[config.mk]
export PLATFORM = ihp-sg13g2
export DESIGN_NAME = mem_port_arbiter_flat
export DESIGN_NICKNAME = d
export VERILOG_FILES = /design/src/rtl/mem_port_arbiter_pkg.sv /design/src/rtl/mem_port_arbiter_if.sv /design/src/rtl/mem_port_arbiter.sv /design/src/flat_wrapper.sv
export SDC_FILE = /design/constraint.sdc
export NUM_CORES = 1
export LEC_CHECK = 0
export BUFFER_PORTS_ARGS = -buffer_cell sg13g2_buf_4
export CAP_MARGIN = 30
export CELL_PAD_IN_SITES_DETAIL_PLACEMENT = 1
export CELL_PAD_IN_SITES_GLOBAL_PLACEMENT = 2
export CORE_MARGIN = 20
export CORE_UTILIZATION = 32
export DETAILED_ROUTE_END_ITERATION = 7
export PLACE_DENSITY_LB_ADDON = 0.12
export SLEW_MARGIN = 30
export SYNTH_ARGS = -nofsm -noshare
export SYNTH_HDL_FRONTEND = slang
export SYNTH_SLANG_ARGS = --single-unit
[constraint.sdc]
create_clock -name clk -period 1.07 [get_ports clk]
set_input_delay 0.107 -clock clk [delete_from_list [all_inputs] [get_ports clk]]
set_output_delay 0.107 -clock clk [all_outputs]
set_load 0.01 [all_outputs]
[src/rtl/mem_port_arbiter_pkg.sv]
// Shared types for the I/D memory port arbiter: FSM states, owner codes, abort data.
// The optional busy timeout is enabled with the MEM_ARB_TIMEOUT_EN macro.
package mem_arb_pkg;

  typedef enum logic [1:0] {
    StIdle  = 2'd0,
    StBusyI = 2'd1,
    StBusyD = 2'd2
  } arb_state_e;

  typedef enum logic {
    OwnerI = 1'b0,
    OwnerD = 1'b1
  } owner_e;

  // Read data returned to the owner when a transaction is aborted.
  localparam int unsigned RdataErr = 0;

  function automatic owner_e state_owner(arb_state_e s);
    return (s == StBusyD) ? OwnerD : OwnerI;
  endfunction

endpackage

[src/rtl/mem_port_arbiter_if.sv]
// Bundle of the fetch port, load/store port and unified memory port seen by the arbiter.
// The slave modport is the arbiter's view; master is the surrounding core/memory view.
interface mem_port_arbiter_if #(
  parameter int unsigned AW = 32,
  parameter int unsigned DW = 32
) ();

  logic            i_req;
  logic [AW-1:0]   i_addr;
  logic            i_gnt;
  logic            i_rvalid;
  logic [DW-1:0]   i_rdata;

  logic            d_req;
  logic            d_we;
  logic [DW/8-1:0] d_be;
  logic [AW-1:0]   d_addr;
  logic [DW-1:0]   d_wdata;
  logic            d_gnt;
  logic            d_rvalid;
  logic [DW-1:0]   d_rdata;

  logic            mem_req;
  logic            mem_we;
  logic [DW/8-1:0] mem_be;
  logic [AW-1:0]   mem_addr;
  logic [DW-1:0]   mem_wdata;
  logic            mem_ack;
  logic [DW-1:0]   mem_rdata;

  logic            err;

  modport slave (
    input  i_req, i_addr, d_req, d_we, d_be, d_addr, d_wdata, mem_ack, mem_rdata,
    output i_gnt, i_rvalid, i_rdata, d_gnt, d_rvalid, d_rdata,
    output mem_req, mem_we, mem_be, mem_addr, mem_wdata, err
  );

  modport master (
    output i_req, i_addr, d_req, d_we, d_be, d_addr, d_wdata, mem_ack, mem_rdata,
    input  i_gnt, i_rvalid, i_rdata, d_gnt, d_rvalid, d_rdata,
    input  mem_req, mem_we, mem_be, mem_addr, mem_wdata, err
  );

endinterface

[src/rtl/mem_port_arbiter.sv]
// Arbitrates one single-ported memory between instruction fetch (I) and load/store (D).
// Define MEM_ARB_TIMEOUT_EN to abort transactions that see no mem_ack within TIMEOUT cycles.
module mem_port_arbiter
  import mem_arb_pkg::*;
#(
  parameter int unsigned AW         = 32,
  parameter int unsigned DW         = 32,
  parameter int unsigned STARVE_MAX = 3
`ifdef MEM_ARB_TIMEOUT_EN
  ,
  parameter int unsigned TIMEOUT    = 16
`endif
) (
  input logic              clk,
  input logic              rst,
  mem_port_arbiter_if.slave bus
);

  localparam int unsigned BW = DW / 8;
  localparam int unsigned SW = (STARVE_MAX > 0) ? $clog2(STARVE_MAX + 1) : 1;
`ifdef MEM_ARB_TIMEOUT_EN
  localparam int unsigned TW = (TIMEOUT > 1) ? $clog2(TIMEOUT) : 1;
`endif

  arb_state_e    state_q, state_d;
  logic [SW-1:0] starve_q, starve_d;
  logic          i_gnt_q, i_gnt_d, d_gnt_q, d_gnt_d;
  logic          i_rvalid_q, i_rvalid_d, d_rvalid_q, d_rvalid_d;
  logic [DW-1:0] i_rdata_q, i_rdata_d, d_rdata_q, d_rdata_d;
  logic          mem_req_q, mem_req_d, mem_we_q, mem_we_d;
  logic [BW-1:0] mem_be_q, mem_be_d;
  logic [AW-1:0] mem_addr_q, mem_addr_d;
  logic [DW-1:0] mem_wdata_q, mem_wdata_d;
  logic          err_q, err_d;
  logic          i_turn;
`ifdef MEM_ARB_TIMEOUT_EN
  logic [TW-1:0] tmo_q, tmo_d;
`endif

  // I is owed the port once D has won STARVE_MAX times in a row over a waiting I.
  assign i_turn = (starve_q == SW'(STARVE_MAX));

  always_comb begin
    state_d     = state_q;
    starve_d    = starve_q;
    i_gnt_d     = 1'b0;
    d_gnt_d     = 1'b0;
    i_rvalid_d  = 1'b0;
    d_rvalid_d  = 1'b0;
    err_d       = 1'b0;
    i_rdata_d   = i_rdata_q;
    d_rdata_d   = d_rdata_q;
    mem_req_d   = mem_req_q;
    mem_we_d    = mem_we_q;
    mem_be_d    = mem_be_q;
    mem_addr_d  = mem_addr_q;
    mem_wdata_d = mem_wdata_q;
`ifdef MEM_ARB_TIMEOUT_EN
    tmo_d       = tmo_q;
`endif

    unique case (state_q)
      StIdle: begin
        if (bus.i_req && (!bus.d_req || i_turn)) begin
          state_d     = StBusyI;
          starve_d    = '0;
          i_gnt_d     = 1'b1;
          mem_req_d   = 1'b1;
          mem_we_d    = 1'b0;
          mem_be_d    = '1;
          mem_addr_d  = bus.i_addr;
          mem_wdata_d = '0;
`ifdef MEM_ARB_TIMEOUT_EN
          tmo_d       = '0;
`endif
        end else if (bus.d_req) begin
          state_d     = StBusyD;
          if (bus.i_req) starve_d = starve_q + 1'b1;
          d_gnt_d     = 1'b1;
          mem_req_d   = 1'b1;
          mem_we_d    = bus.d_we;
          mem_be_d    = bus.d_we ? bus.d_be : '1;
          mem_addr_d  = bus.d_addr;
          mem_wdata_d = bus.d_wdata;
`ifdef MEM_ARB_TIMEOUT_EN
          tmo_d       = '0;
`endif
        end
      end
      StBusyI, StBusyD: begin
        if (bus.mem_ack) begin
          state_d   = StIdle;
          mem_req_d = 1'b0;
          if (state_owner(state_q) == OwnerI) begin
            i_rvalid_d = 1'b1;
            i_rdata_d  = bus.mem_rdata;
          end else begin
            d_rvalid_d = 1'b1;
            d_rdata_d  = mem_we_q ? '0 : bus.mem_rdata;
          end
        end
`ifdef MEM_ARB_TIMEOUT_EN
        else if (tmo_q == TW'(TIMEOUT - 1)) begin
          state_d   = StIdle;
          mem_req_d = 1'b0;
          err_d     = 1'b1;
          if (state_owner(state_q) == OwnerI) begin
            i_rvalid_d = 1'b1;
            i_rdata_d  = DW'(RdataErr);
          end else begin
            d_rvalid_d = 1'b1;
            d_rdata_d  = DW'(RdataErr);
          end
        end else begin
          tmo_d = tmo_q + 1'b1;
        end
`endif
      end
      default: state_d = StIdle;
    endcase
  end

  always_ff @(posedge clk) begin
    if (!rst) begin
      state_q     <= StIdle;
      starve_q    <= '0;
      i_gnt_q     <= 1'b0;
      d_gnt_q     <= 1'b0;
      i_rvalid_q  <= 1'b0;
      d_rvalid_q  <= 1'b0;
      i_rdata_q   <= '0;
      d_rdata_q   <= '0;
      mem_req_q   <= 1'b0;
      mem_we_q    <= 1'b0;
      mem_be_q    <= '0;
      mem_addr_q  <= '0;
      mem_wdata_q <= '0;
      err_q       <= 1'b0;
`ifdef MEM_ARB_TIMEOUT_EN
      tmo_q       <= '0;
`endif
    end else begin
      state_q     <= state_d;
      starve_q    <= starve_d;
      i_gnt_q     <= i_gnt_d;
      d_gnt_q     <= d_gnt_d;
      i_rvalid_q  <= i_rvalid_d;
      d_rvalid_q  <= d_rvalid_d;
      i_rdata_q   <= i_rdata_d;
      d_rdata_q   <= d_rdata_d;
      mem_req_q   <= mem_req_d;
      mem_we_q    <= mem_we_d;
      mem_be_q    <= mem_be_d;
      mem_addr_q  <= mem_addr_d;
      mem_wdata_q <= mem_wdata_d;
      err_q       <= err_d;
`ifdef MEM_ARB_TIMEOUT_EN
      tmo_q       <= tmo_d;
`endif
    end
  end

  assign bus.i_gnt     = i_gnt_q;
  assign bus.d_gnt     = d_gnt_q;
  assign bus.i_rvalid  = i_rvalid_q;
  assign bus.d_rvalid  = d_rvalid_q;
  assign bus.i_rdata   = i_rdata_q;
  assign bus.d_rdata   = d_rdata_q;
  assign bus.mem_req   = mem_req_q;
  assign bus.mem_we    = mem_we_q;
  assign bus.mem_be    = mem_be_q;
  assign bus.mem_addr  = mem_addr_q;
  assign bus.mem_wdata = mem_wdata_q;
`ifdef MEM_ARB_TIMEOUT_EN
  assign bus.err       = err_q;
`else
  assign bus.err       = 1'b0;
`endif

endmodule

[src/flat_wrapper.sv]
// flat-port wrapper written by rule: the top's interface ports become plain ports
module mem_port_arbiter_flat import mem_arb_pkg::*;
#(
  parameter int unsigned AW         = 32,
  parameter int unsigned DW         = 32,
  parameter int unsigned STARVE_MAX = 3

)
  (clk, rst, bus_i_req, bus_i_addr, bus_d_req, bus_d_we, bus_d_be, bus_d_addr, bus_d_wdata, bus_mem_ack, bus_mem_rdata, bus_i_gnt, bus_i_rvalid, bus_i_rdata, bus_d_gnt, bus_d_rvalid, bus_d_rdata, bus_mem_req, bus_mem_we, bus_mem_be, bus_mem_addr, bus_mem_wdata, bus_err);
  mem_port_arbiter_if #(.AW(AW), .DW(DW)) bus_i ();
  input logic clk;
  input logic rst;
  input wire logic [$bits(bus_i.i_req)-1:0] bus_i_req;
  input wire logic [$bits(bus_i.i_addr)-1:0] bus_i_addr;
  input wire logic [$bits(bus_i.d_req)-1:0] bus_d_req;
  input wire logic [$bits(bus_i.d_we)-1:0] bus_d_we;
  input wire logic [$bits(bus_i.d_be)-1:0] bus_d_be;
  input wire logic [$bits(bus_i.d_addr)-1:0] bus_d_addr;
  input wire logic [$bits(bus_i.d_wdata)-1:0] bus_d_wdata;
  input wire logic [$bits(bus_i.mem_ack)-1:0] bus_mem_ack;
  input wire logic [$bits(bus_i.mem_rdata)-1:0] bus_mem_rdata;
  output wire logic [$bits(bus_i.i_gnt)-1:0] bus_i_gnt;
  output wire logic [$bits(bus_i.i_rvalid)-1:0] bus_i_rvalid;
  output wire logic [$bits(bus_i.i_rdata)-1:0] bus_i_rdata;
  output wire logic [$bits(bus_i.d_gnt)-1:0] bus_d_gnt;
  output wire logic [$bits(bus_i.d_rvalid)-1:0] bus_d_rvalid;
  output wire logic [$bits(bus_i.d_rdata)-1:0] bus_d_rdata;
  output wire logic [$bits(bus_i.mem_req)-1:0] bus_mem_req;
  output wire logic [$bits(bus_i.mem_we)-1:0] bus_mem_we;
  output wire logic [$bits(bus_i.mem_be)-1:0] bus_mem_be;
  output wire logic [$bits(bus_i.mem_addr)-1:0] bus_mem_addr;
  output wire logic [$bits(bus_i.mem_wdata)-1:0] bus_mem_wdata;
  output wire logic [$bits(bus_i.err)-1:0] bus_err;
  assign bus_i.i_req = bus_i_req;
  assign bus_i.i_addr = bus_i_addr;
  assign bus_i.d_req = bus_d_req;
  assign bus_i.d_we = bus_d_we;
  assign bus_i.d_be = bus_d_be;
  assign bus_i.d_addr = bus_d_addr;
  assign bus_i.d_wdata = bus_d_wdata;
  assign bus_i.mem_ack = bus_mem_ack;
  assign bus_i.mem_rdata = bus_mem_rdata;
  assign bus_i_gnt = bus_i.i_gnt;
  assign bus_i_rvalid = bus_i.i_rvalid;
  assign bus_i_rdata = bus_i.i_rdata;
  assign bus_d_gnt = bus_i.d_gnt;
  assign bus_d_rvalid = bus_i.d_rvalid;
  assign bus_d_rdata = bus_i.d_rdata;
  assign bus_mem_req = bus_i.mem_req;
  assign bus_mem_we = bus_i.mem_we;
  assign bus_mem_be = bus_i.mem_be;
  assign bus_mem_addr = bus_i.mem_addr;
  assign bus_mem_wdata = bus_i.mem_wdata;
  assign bus_err = bus_i.err;
  mem_port_arbiter #(.AW(AW), .DW(DW), .STARVE_MAX(STARVE_MAX)) u_core (.clk(clk), .rst(rst), .bus(bus_i));
endmodule
Word-level counts from Yosys, hierarchy flattened
Index checks and enable logic that the tools add are counted.
- register bits after elaboration: 142
- $add $sub $neg: 1
- eq/ne operators: 5
- multiplexer cells: 26
- bitwise logic cells: 3
- reduce and logical (&&, ||, !) cells: 17
- operator list (kind ; number):
    two-way mux 32 bit ; 5
    AND reduction 3 bit ; 5
    two-way mux 2 bit ; 6
    two-way mux 4 bit ; 3
    two-way mux 1 bit ; 10
    AND reduction 2 bit ; 3
    nonzero test 2 bit ; 3
    equality test 2 bit (second input constant) ; 2
    one-hot mux 2 bit (2 select lines) ; 1
    inequality test 3 x 2 -> 1 bit (second input constant) ; 1
    inverter 1 bit ; 3
    OR reduction 3 bit ; 1
    adder 2 x 1 -> 2 bit (second input constant) ; 1
    equality test 2 x 1 -> 1 bit (second input constant) ; 1
    logical NOT 2 bit ; 1
    inequality test 2 bit (second input constant) ; 1
    one-hot mux 1 bit (2 select lines) ; 1
    OR reduction 2 bit ; 1
    logical AND 1 bit ; 1
    logical NOT 1 bit ; 1
    logical OR 1 bit ; 1

Longest topological paths before layout
Gate-level depths: netlist of run 1.
- depth after elaboration: 5
- mapped depth: 8

Least setup slack after synthesis of run 1
No wires, ideal clock.
- path type: register to register
- start point: reg u_core.state_q[0]
- end point: reg u_core.i_rdata_q[10], in the netlist u_core.bus.i_rdata[10]
- library setup time: 126 ps
- arrival time: 749 ps
- data required time: 944 ps
- setup slack: 195 ps
- stages on the path, launching flop included: 7
- path buffers: 2
- cells stage by stage: dfrbpq_1 -> nor2b_1 -> buf_4 -> nand2_2 -> buf_8 -> nand2_1 -> a21oi_1
- longest elaborated chain between the ends: 4
- elaborated cells between the ends (all ways): 6
- classes of those cells: eq/ne: 2; mux: 1; bitwise: 1; reduce/logical: 2
- ends and longest elaborated chain (element ; line ; RTL):
    start, declared ; mem_port_arbiter.sv:25 ; arb_state_e state_q, state_d;
    start signal, assigned ; mem_port_arbiter.sv:125 ; state_q <= StIdle;
    start signal, assigned ; mem_port_arbiter.sv:143 ; state_q <= state_d;
    equality test 2 bit ; mem_port_arbiter_pkg.sv:20, mem_port_arbiter.sv:62 ;
    two-way mux 1 bit ; mem_port_arbiter_pkg.sv:20 ; return (s == StBusyD) ? OwnerD : OwnerI;
    inverter 1 bit (no source line) ; -- ;
    AND reduction 3 bit (no source line) (*) ; -- ;
    end signal, assigned ; mem_port_arbiter.sv:149 ; i_rdata_q <= i_rdata_d;
    end, declared ; mem_port_arbiter.sv:29 ; logic [DW-1:0] i_rdata_q, i_rdata_d, d_rdata_q, d_rdata_d;
Every way passes the cells marked *; elsewhere a longest branch is shown, timed or not.
A chain may end at the register's enable or synchronous reset.

Worst setup path after layout of run 1
- start point: reg u_core.state_q[1]
- end point: reg u_core.d_rdata_q[22], in the netlist u_core.bus.d_rdata[22]
- longest elaborated chain between the ends: 3
- elaborated cells between the ends (all ways): 5
- classes of those cells: eq/ne: 2; mux: 1; reduce/logical: 2
- ends and longest elaborated chain (element ; line ; RTL):
    equality test 2 x 1 -> 1 bit / equality test 2 bit (equally long branches) ; mem_port_arbiter.sv:62, mem_port_arbiter_pkg.sv:20 ;
    OR reduction 2 bit / two-way mux 1 bit (equally long branches) ; mem_port_arbiter.sv:62, mem_port_arbiter_pkg.sv:20 ;
    AND reduction 3 bit (no source line) (*) ; -- ;
    end signal, assigned ; mem_port_arbiter.sv:150 ; d_rdata_q <= d_rdata_d;
    end, declared ; mem_port_arbiter.sv:29 ;
Marks and branches as above.

==> flow_summary.ini, run 1 <==
[status]
outcome = finished, violations left
violations = max-fanout violations

[place]
io_buffers = 275
routabilityCongestion = 0.589
placed_area_mm2 = 0.0167
dp_hpwl_um = 27900

[timing]
skew_ns = 0.0141
rsz0062_at_grt = no
fmaxAchievable_mhz = 974
drv_fanout = 1
maxSlewHeadroom_pct = 91.1
fin_crit_ns = 1.03
period_share_pct = 96.0
setup_viol = 0
worstMarginPinSlew_ns = 0.224
finalHoldViolCount = 0
maxSlewViolCount = 0

[clocking]
cts_sinks = 142
clkTransAtPathRegs_ns = 0.03
clk_path_buf_depth = 3
cts_root_buffer = buf_8
insertion_delay_ns = 0.38
tritoncts = done
htreeDepth = 5
cts_buffers = 49

[grt]
use_metal2_pct = 24.7
grt.metal3_usage_pct = 14.6
grt.overflow.total = 0
grt_use_metal4_pct = 0.138
grt_max_degree = 17
grt.busiest_layer = Metal2
track_usage_pct = 9.57
antenna_found_initial = 0
grt_pass1_wl_um = 57900
first_global_vias = 7523

[power_and_ir_drop]
ir_drop_mv = 23.4
power_density_mw_per_mm2 = 785
seq_power_share_pct = 47.7
pwr-share-clk_pct = 39.9
p_sw_share_pct = 18.6
p_int_w = 0.0132
power_switching_w = 0.00302
leakage_nw = 993
p_comb_share_pct = 12.4

[cells_and_area]
final_common_cell = buf_4
stdcell_area_mm2 = 0.0207
drive_gt1_share_pct = 30.0
area.growth.synth_to_final_pct = 77.0
final_cell_mix = buf_4, tiehi, dfrbpq_1, a21oi_1, dlygate4sd3_1
final_nets = 1430
finalCoreUtilization_pct = 58.6
n_antenna_cell = 0

[critical_path]
timing.critical_path.fanout_max = 7
end_kind = flop
cp_data_arrival_time_ns = 1.29
ff2ff_setup_slack_ns = 0.04
path_class = flop to flop
cp-start-kind = flop
crit_required_ns = 1.33

[yosys]
yosys.cell_types.count = 30
synth-seq-cells = 142
synthCells = 640
synth_area_mm2 = 0.0117
ys_seq_area_share_pct = 59.5
yosys_warnings = 1
avgSynthCellArea_um2 = 18.3

[min_path]
hold_path.class = primary input to flop

[routing]
vias = 6559
wl_um = 38400
initialDrtViolationCount = 325
ant_nets = 0
wl_per_cell_um = 29.4
vias_per_cell = 5.03
drc = 0
first_pass_iters = 4

[die]
dieArea_mm2 = 0.0534
coreArea_mm2 = 0.0353
rows = 49
tapCellCount = 0
die_y_um = 231
die_x_um = 231
start_util_pct = 33.1
pin_count = 277

[run]
cap_violations = 0
layout make-up:
cell class	count	area [um2]
Fill cell	2269	14600
Multi-Input combinational cell	402	3580
Timing Repair Buffer	518	7320
Clock inverter	14	76.2
Sequential cell	142	6960
Tie cell	143	1040
Inverter	36	198
Clock buffer	49	1500
path summary, 6_finish.rpt:
| path | from | end | depth (start not counted) |
|---|---|---|---|
| worst max register to register | u_core.state_q[1] | u_core.bus.d_rdata[22] | 7 |
| worst min-delay path | bus_d_req | u_core.bus.i_gnt | 3 |
| worst min register to register | u_core.bus.mem_wdata[31] | u_core.bus.mem_wdata[31] | 2 |
| worst max-delay path | u_core.state_q[1] | u_core.bus.d_rdata[22] | 7 |
per-stage QoR:
step	hold slack, ns	setup TNS (ns)	power (W)	setup WS [ns]	std cells
finish	0.0183	0	0.0162	0.0432	1304
global route	0.0253	0	0.0168	0.000623	1304
CTS	0.00268	0	0.0163	0.000129	1297
detailed placement	0.277	-0.348	0.00942	-0.0675	1098
global placement	0.277	0	0.00940	0.0163	1096
floorplan	0.208	0	0.00853	0.195	781
synth_stat cells:
cell,instances,area share [%]
nor2b_2,2,0.22
buf_8,25,5.0
inv_1,35,1.6
o21ai_1,38,3.0
nand2b_1,1,0.078
nand2_2,3,0.28
nor3_2,1,0.14
a21o_1,2,0.22
and2_1,2,0.16
and4_1,1,0.12
nor2_2,2,0.19
a22oi_1,33,3.1
a21oi_2,2,0.25
nor2_1,10,0.62
tielo,1,0.062
tiehi,1,0.062
buf_1,13,0.81
nand3b_1,1,0.11
buf_4,7,0.87
buf_16,1,0.39
nor2b_1,1,0.078
a21oi_1,136,11
nor4_1,1,0.093
buf_2,12,0.93
nand2_1,99,6.1
inv_2,1,0.062
nand3_1,65,5.0
nand2b_2,1,0.12
dfrbpq_1,142,60
mux2_1,1,0.16
registers in the layout, summed over array words and instances, names as in the netlist:
name / count
u_core.bus.d_rdata: 32
u_core.bus.mem_addr: 32
u_core.bus.mem_we: 1
u_core.bus.d_rvalid: 1
u_core.bus.d_gnt: 1
u_core.bus.mem_req: 1
u_core.bus.i_rdata: 32
u_core.state_q: 2
u_core.bus.i_rvalid: 1
u_core.bus.mem_wdata: 32
u_core.starve_q: 2
u_core.bus.mem_be: 4
u_core.bus.i_gnt: 1
metal layers:
layer	vias up	wire length [um]
Metal1	3478	-
Metal5	-	4
Metal4	2	320
Metal2	3020	21700
Metal3	59	16400
logic make-up after synthesis:
| kind of cell | count (synthesis) | synth area share, % |
|---|---|---|
| buffers and inverters | 94 | 9.74 |
| other | 2 | 0.124 |
| flip-flops | 142 | 59.5 |
| AO/OA/AOI/OAI | 211 | 17.0 |
| multiplexers | 1 | 0.155 |
| AND/OR/NAND/NOR | 190 | 13.4 |
repair_timing:
| item | 4_1_cts | 5_1_grt |
|---|---|---|
| setup buffers | 0 | 7 |
| hold buffers | 136 | 0 |
| resized for setup | 1 | 19 |
| pin swaps | 1 | 8 |
| endpoints found under the setup margin | 9 | 68 |
| endpoints found under the hold margin | 136 | 0 |
power groups by stage:
stage	registers (W)	logic [W]	clock network, W
after floorplan	0.00783	0.000708	0
after global placement	0.00779	0.00161	0
after detailed placement	0.00780	0.00162	0
after CTS	0.00774	0.00195	0.00656
after global routing	0.00777	0.00219	0.00683
final	0.00774	0.00201	0.00648
critical path, stage by stage (launching register included):
cell	delay, ns
dfrbpq_2	0.20
buf_1	0.09
nor2b_2	0.14
a21oi_2	0.14
buf_1	0.11
buf_2	0.11
a22oi_1	0.10
inv_1	0.04
No activity file was read; power rests on OpenSTA's default activity.
==> run 2, diff against run 1 <==
--- a/config.mk
+++ b/config.mk
@@ -5,12 +5,13 @@
 export SDC_FILE = /design/constraint.sdc
 export NUM_CORES = 1
 export LEC_CHECK = 0
+export ABC_AREA = 1
 export BUFFER_PORTS_ARGS = -buffer_cell sg13g2_buf_4
 export CAP_MARGIN = 30
 export CELL_PAD_IN_SITES_DETAIL_PLACEMENT = 1
 export CELL_PAD_IN_SITES_GLOBAL_PLACEMENT = 2
 export CORE_MARGIN = 20
-export CORE_UTILIZATION = 32
+export CORE_UTILIZATION = 31
 export DETAILED_ROUTE_END_ITERATION = 7
 export PLACE_DENSITY_LB_ADDON = 0.12
 export SLEW_MARGIN = 30
==> flow_summary.ini, run 2 <==
[timing]
rsz0062_at_grt = yes
worstMarginPinSlew_ns = 0.191
drv_fanout = 1
fmaxAchievable_mhz = 989
setup_viol = 0
fin_tns_setup_ns = 0
maxSlewViolCount = 0
fin_crit_ns = 1.01
maxSlewHeadroom_pct = 92.4
skew_ns = 0.0131
finalHoldViolCount = 0
period_share_pct = 94.5
fin_hold_ws_ns = 0.00974

[cells_and_area]
final_cell_mix = buf_4, tiehi, dfrbpq_1, nand2_1, dlygate4sd3_1
drive_gt1_share_pct = 27.4
n_antenna_cell = 0
final_nets = 1535
nFillCells = 2546
final_common_cell = buf_4
area.growth.synth_to_final_pct = 71.3

[status]
violations = max-fanout violations
outcome = finished, violations left

[die]
pin_count = 277
dieArea_mm2 = 0.0571
start_util_pct = 32.0
die_x_um = 239
die_y_um = 239
coreArea_mm2 = 0.0383
rows = 51
tapCellCount = 0

[power_and_ir_drop]
ir_drop_mv = 32.9
power_density_mw_per_mm2 = 783
total_power_w = 0.0165
leakage_nw = 1140

[critical_path]
slowest_delay_ns = 0.36
path_class = primary input to flop
rr_startpoint = u_core.state_q[0]
cp-start-kind = primary input
crit_required_ns = 1.32
crit_buf_inv = 5
cp_data_arrival_time_ns = 1.27
crit_family = buffers and inverters
cp_cell_sequence = dlygate4sd3_1, buf_4, inv_1, nand2_1, nand2_2, buf_2, buf_1, a21oi_1, nor2_1
ff2ff_setup_slack_ns = 0.08
end_kind = flop
timing.critical_path.fanout_max = 8
rr_endpoint = u_core.bus.i_rdata[27]
reg2reg_depth = 7
slowest_stage = dlygate4sd3_1

[yosys]
yosysTopAreaCell = dfrbpq_1
ys.flop_type = dfrbpq_1
synthCells = 774
synth_area_mm2 = 0.0123
ys_seq_area_share_pct = 56.7
synth_common_cells = dfrbpq_1, nand2_1, a21oi_1
yosysTopAreaCellShare_pct = 56.7
ys_top_cells_by_area = dfrbpq_1, a21oi_1, o21ai_1, nand2_1, nand3_1
synth-seq-cells = 142
avgSynthCellArea_um2 = 15.9
synth.most_common_cell = dfrbpq_1
yosys.cell_types.count = 19
yosys_warnings = 1

[routing]
wl_um = 37600
drc = 0
initialDrtViolationCount = 253
first_pass_iters = 4
ant_nets = 0
vias = 6850
vias_per_cell = 4.86
wl_per_cell_um = 26.7

[run]
cap_violations = 0

[grt]
grt_max_degree = 17
first_global_vias = 7771
antenna_found_initial = 0
grt_pass1_wl_um = 56600
grt.overflow.total = 0
track_usage_pct = 8.68

[clocking]
cts_sinks = 142
clk_path_buf_depth = 3
cts_root_buffer = buf_8
htreeDepth = 5
cts_buffers = 49
tritoncts = done
clkTransAtPathRegs_ns = 0.03
insertion_delay_ns = 0.38

[place]
dp_hpwl_um = 29300
routabilityCongestion = 0.579
io_buffers = 275

[min_path]
whs_path_depth = 4
hp-start = bus_i_addr[17]
hold_end = u_core.bus.mem_addr[17]
hold_path.class = primary input to flop
-- run 2: changes by cell type after synthesis, sizes merged, moves of 7 or more --
cell	before	now
a21oi	138	101
a22oi	33	0
buf	58	65
inv	36	73
nor2	12	47
nor2b	3	65
o21ai	38	100
-- run 2: cells by family after synthesis --
group           synth area share [%]
simple gates                    19.3
compound gates                  14.9
flops                           56.7
buf+inv                         9.03
other cells                    0.118
-- run 2: layout make-up --
type | instances | area [um2] | area share (%)
timing repair buffer | 496 | 6840 | 32.5
multi-input combinational | 492 | 4210 | 20.0
clock buffer | 49 | 1500 | 7.15
inverter | 73 | 403 | 1.92
tie | 143 | 1040 | 4.93
sequential | 142 | 6960 | 33.1
clock inverter | 14 | 76.2 | 0.362
-- run 2: how the worst max path moves through the flow --
stage               slack [ns]                       end               start  cells after the start
floorplan                 0.22  u_core.bus.mem_wdata[10]  u_core.starve_q[0]                      8
CTS                      0.008   u_core.bus.mem_addr[26]   u_core.state_q[1]                      8
global route             -0.02   u_core.bus.mem_addr[26]   u_core.state_q[1]                      8
detailed placement       -0.03    u_core.bus.i_rdata[28]   u_core.state_q[0]                      7
finish                    0.06  u_core.bus.mem_wdata[19]           bus_d_req                      9
global placement        -0.001    u_core.bus.i_rdata[29]   u_core.state_q[0]                      7
-- run 2: worst register-to-register path: cells and delay by family, from the launching register on --
kind / cells / stage delay, ns
AND/OR/NAND/NOR: 2 / 0.19
buffers and inverters: 3 / 0.31
flip-flops: 1 / 0.19
AO/OA/AOI/OAI: 2 / 0.18
-- run 2: repair_timing --
| action | in CTS | in global routing |
|---|---|---|
| setup buffers | 0 | 3 |
| setup endpoints to repair | 5 | 64 |
| pin swaps | 0 | 2 |
| resized for setup | 2 | 21 |
| hold endpoints to repair | 124 | 0 |
| hold buffers | 104 | 0 |
-- run 2: stage by stage --
step           std cells  instance area [um2]  utilization (%)  setup WS [ns]
3_3_place_gp        1239                17700             46.1       -0.00107
5_1_grt             1409                21000             54.9        -0.0202
6_report            1409                21000             54.9         0.0591
4_1_cts             1406                21000             54.7        0.00768
2_1_floorplan        915                13300                -          0.223
3_5_place_dp        1239                17700             46.1        -0.0254
-- run 2: report_power, final --
group / total, W / switching [W] / internal [W]
logic: 0.00221 / 0.000991 / 0.00121
registers: 0.00785 / 0.000150 / 0.00770
clock network: 0.00641 / 0.00194 / 0.00447
-- run 2: layer usage --
metal   wire [um]  global-route usage [%]  vias up
Metal3      17200                    14.1       36
Metal5          0                       0        -
Metal2      20000                    21.3     3074
Metal4        359                       0        0
Metal1          -                       -     3740
==> run 3, diff against run 2 <==
==> constraint.sdc (replaced) <==
create_clock -name clk -period 1.07 [get_ports clk]
set_input_delay 0.214 -clock clk [delete_from_list [all_inputs] [get_ports clk]]
set_output_delay 0.214 -clock clk [all_outputs]
set_load 0.01 [all_outputs]
==> flow_summary.ini, run 3 (synthesis results as in run 2) <==
[status]
outcome = finished, violations left
violations = max-fanout violations

[routing]
initialDrtViolationCount = 209
drt-metal2-wl_um = 18300
vias_per_cell = 4.84
wl_per_cell_um = 26.8
vias = 6324
wl_um = 35000
routed-wl-metal3_um = 16700
dr_wl_metal4_um = 59
drc = 0
ant_nets = 0
first_pass_iters = 4

[critical_path]
cp-start-kind = flop
ff2ff_setup_slack_ns = 0.11
crit_buf_inv = 3
rr_endpoint = u_core.bus.mem_wdata[6]
path_class = flop to flop
end_kind = flop
crit_family = simple AND/OR/NAND/NOR gates
crit_required_ns = 1.32
rr_startpoint = u_core.starve_q[1]
cp_data_arrival_time_ns = 1.21
slowest_stage = dfrbpq_1
cp_cell_sequence = nand2_2, nand2_2, nand2_2, buf_8, buf_8, buf_1, a21oi_1, nor2_1
timing.critical_path.fanout_max = 8
slowest_delay_ns = 0.20
reg2reg_depth = 8
cp_common_cell = nand2_2

[clocking]
cts_root_buffer = buf_8
insertion_delay_ns = 0.37
cts_buffers = 49
postCtsSetupRepairBufs = 0
clk_path_buf_depth = 3
cts_sinks = 142
clkTransAtPathRegs_ns = 0.03
tritoncts = done
htreeDepth = 5

[grt]
first_global_vias = 7206
track_usage_pct = 8.04
antenna_found_initial = 0
grt.overflow.total = 0
grt_max_degree = 17
grt_pass1_wl_um = 51900

[place]
dp_slack_ns = -0.0138
routabilityCongestion = 0.576
placed_area_mm2 = 0.0179
io_buffers = 275
dp_hpwl_um = 28900

[power_and_ir_drop]
ir_drop_mv = 20.8
leakage_nw = 1210
power_density_mw_per_mm2 = 831

[die]
rows = 51
die_y_um = 239
dieArea_mm2 = 0.0571
start_util_pct = 32.0
tapCellCount = 0
die_x_um = 239
pin_count = 277
coreArea_mm2 = 0.0383

[run]
cap_violations = 0

[cells_and_area]
final_cell_mix = buf_4, dfrbpq_1, tiehi, nand2_1, a21oi_1
finalCoreUtilization_pct = 51.1
nFillCells = 2626
area.growth.synth_to_final_pct = 59.3
final_nets = 1433
stdcell_area_mm2 = 0.0196
drive_gt1_share_pct = 30.0
n_antenna_cell = 0
final_common_cell = buf_4

[timing]
worstMarginPinSlew_ns = 0.195
drv_fanout = 1
rsz0062_at_grt = yes
maxSlewHeadroom_pct = 92.2
fmaxAchievable_mhz = 1040
maxSlewViolCount = 0
fin_crit_ns = 0.957
period_share_pct = 89.5
finalHoldViolCount = 0
timing.final.ws_setup_ns = 0.113
setup_viol = 0
skew_ns = 0.00722

[min_path]
hold_end = u_core.bus.mem_be[2]
hold_path.class = primary input to flop
whs_path_depth = 3
hp-start = bus_d_be[2]
## run 3: cell types whose count changed in the layout (fill, tap and decap cells not counted), sizes merged
cell / before / now
buf: 441 / 440
dlygate4sd3: 104 / 3
## run 3: how the worst max path moves through the flow
stage,slack (ns),from,end,cells after the start
2_1_floorplan,0.18,bus_i_req,u_core.bus.mem_addr[10],8
3_3_place_gp,-0.003,bus_i_req,u_core.bus.mem_addr[2],6
3_5_place_dp,-0.01,bus_i_req,u_core.bus.mem_addr[2],6
6_report,0.11,u_core.starve_q[1],u_core.bus.mem_wdata[6],8
5_1_grt,-0.0007,u_core.state_q[1],u_core.bus.mem_addr[23],6
4_1_cts,0.04,u_core.starve_q[1],u_core.bus.mem_addr[15],8
## run 3: what timing repair did
| action | 4_1_cts | 5_1_grt |
|---|---|---|
| hold endpoints to repair | 1 | 2 |
| resized for setup | 0 | 10 |
| hold buffers | 1 | 2 |
| endpoints found under the setup margin | 0 | 24 |
## run 3: stage by stage
stage	TNS [ns]	power, W	hold WS [ns]	std cells
2_1_floorplan	0	0.00872	0.272	915
3_3_place_gp	-0.00261	0.00988	0.279	1241
3_5_place_dp	-0.0231	0.00989	0.281	1241
4_1_cts	0	0.0164	0.00124	1305
5_1_grt	-0.000712	0.0169	0.000347	1307
6_report	0	0.0162	0.0289	1307
## run 3: cell type report
cell class	count	area (um2)	area share, %
sequential	142	6960	35.6
timing repair buffer	394	5370	27.5
multi-input combinational	492	4210	21.5
clock buffer	49	1500	7.69
tie	143	1040	5.31
inverter	73	403	2.06
clock inverter	14	76.2	0.390
## run 3: where the power goes
part | switching, W | internal, W | total [W]
clock network | 0.00195 | 0.00447 | 0.00642
registers | 0.000146 | 0.00770 | 0.00784
logic | 0.000927 | 0.00106 | 0.00198
total | 0.00302 | 0.0132 | 0.0162
## run 3: routing by layer
| layer | GRT usage, % | share of wire, % | vias to the layer above |
|---|---|---|---|
| Metal1 | - | - | 3537 |
| Metal2 | 18.8 | 52 | 2779 |
| Metal3 | 13.9 | 48 | 8 |
| Metal4 | 0 | 0.17 | 0 |
| Metal5 | 0 | 0 | - |
## run 3: tightest hold or removal path, cell delays in order
cell and delay, ns:
buf_4 0.06, nor2_1 0.06, nor2_1 0.03
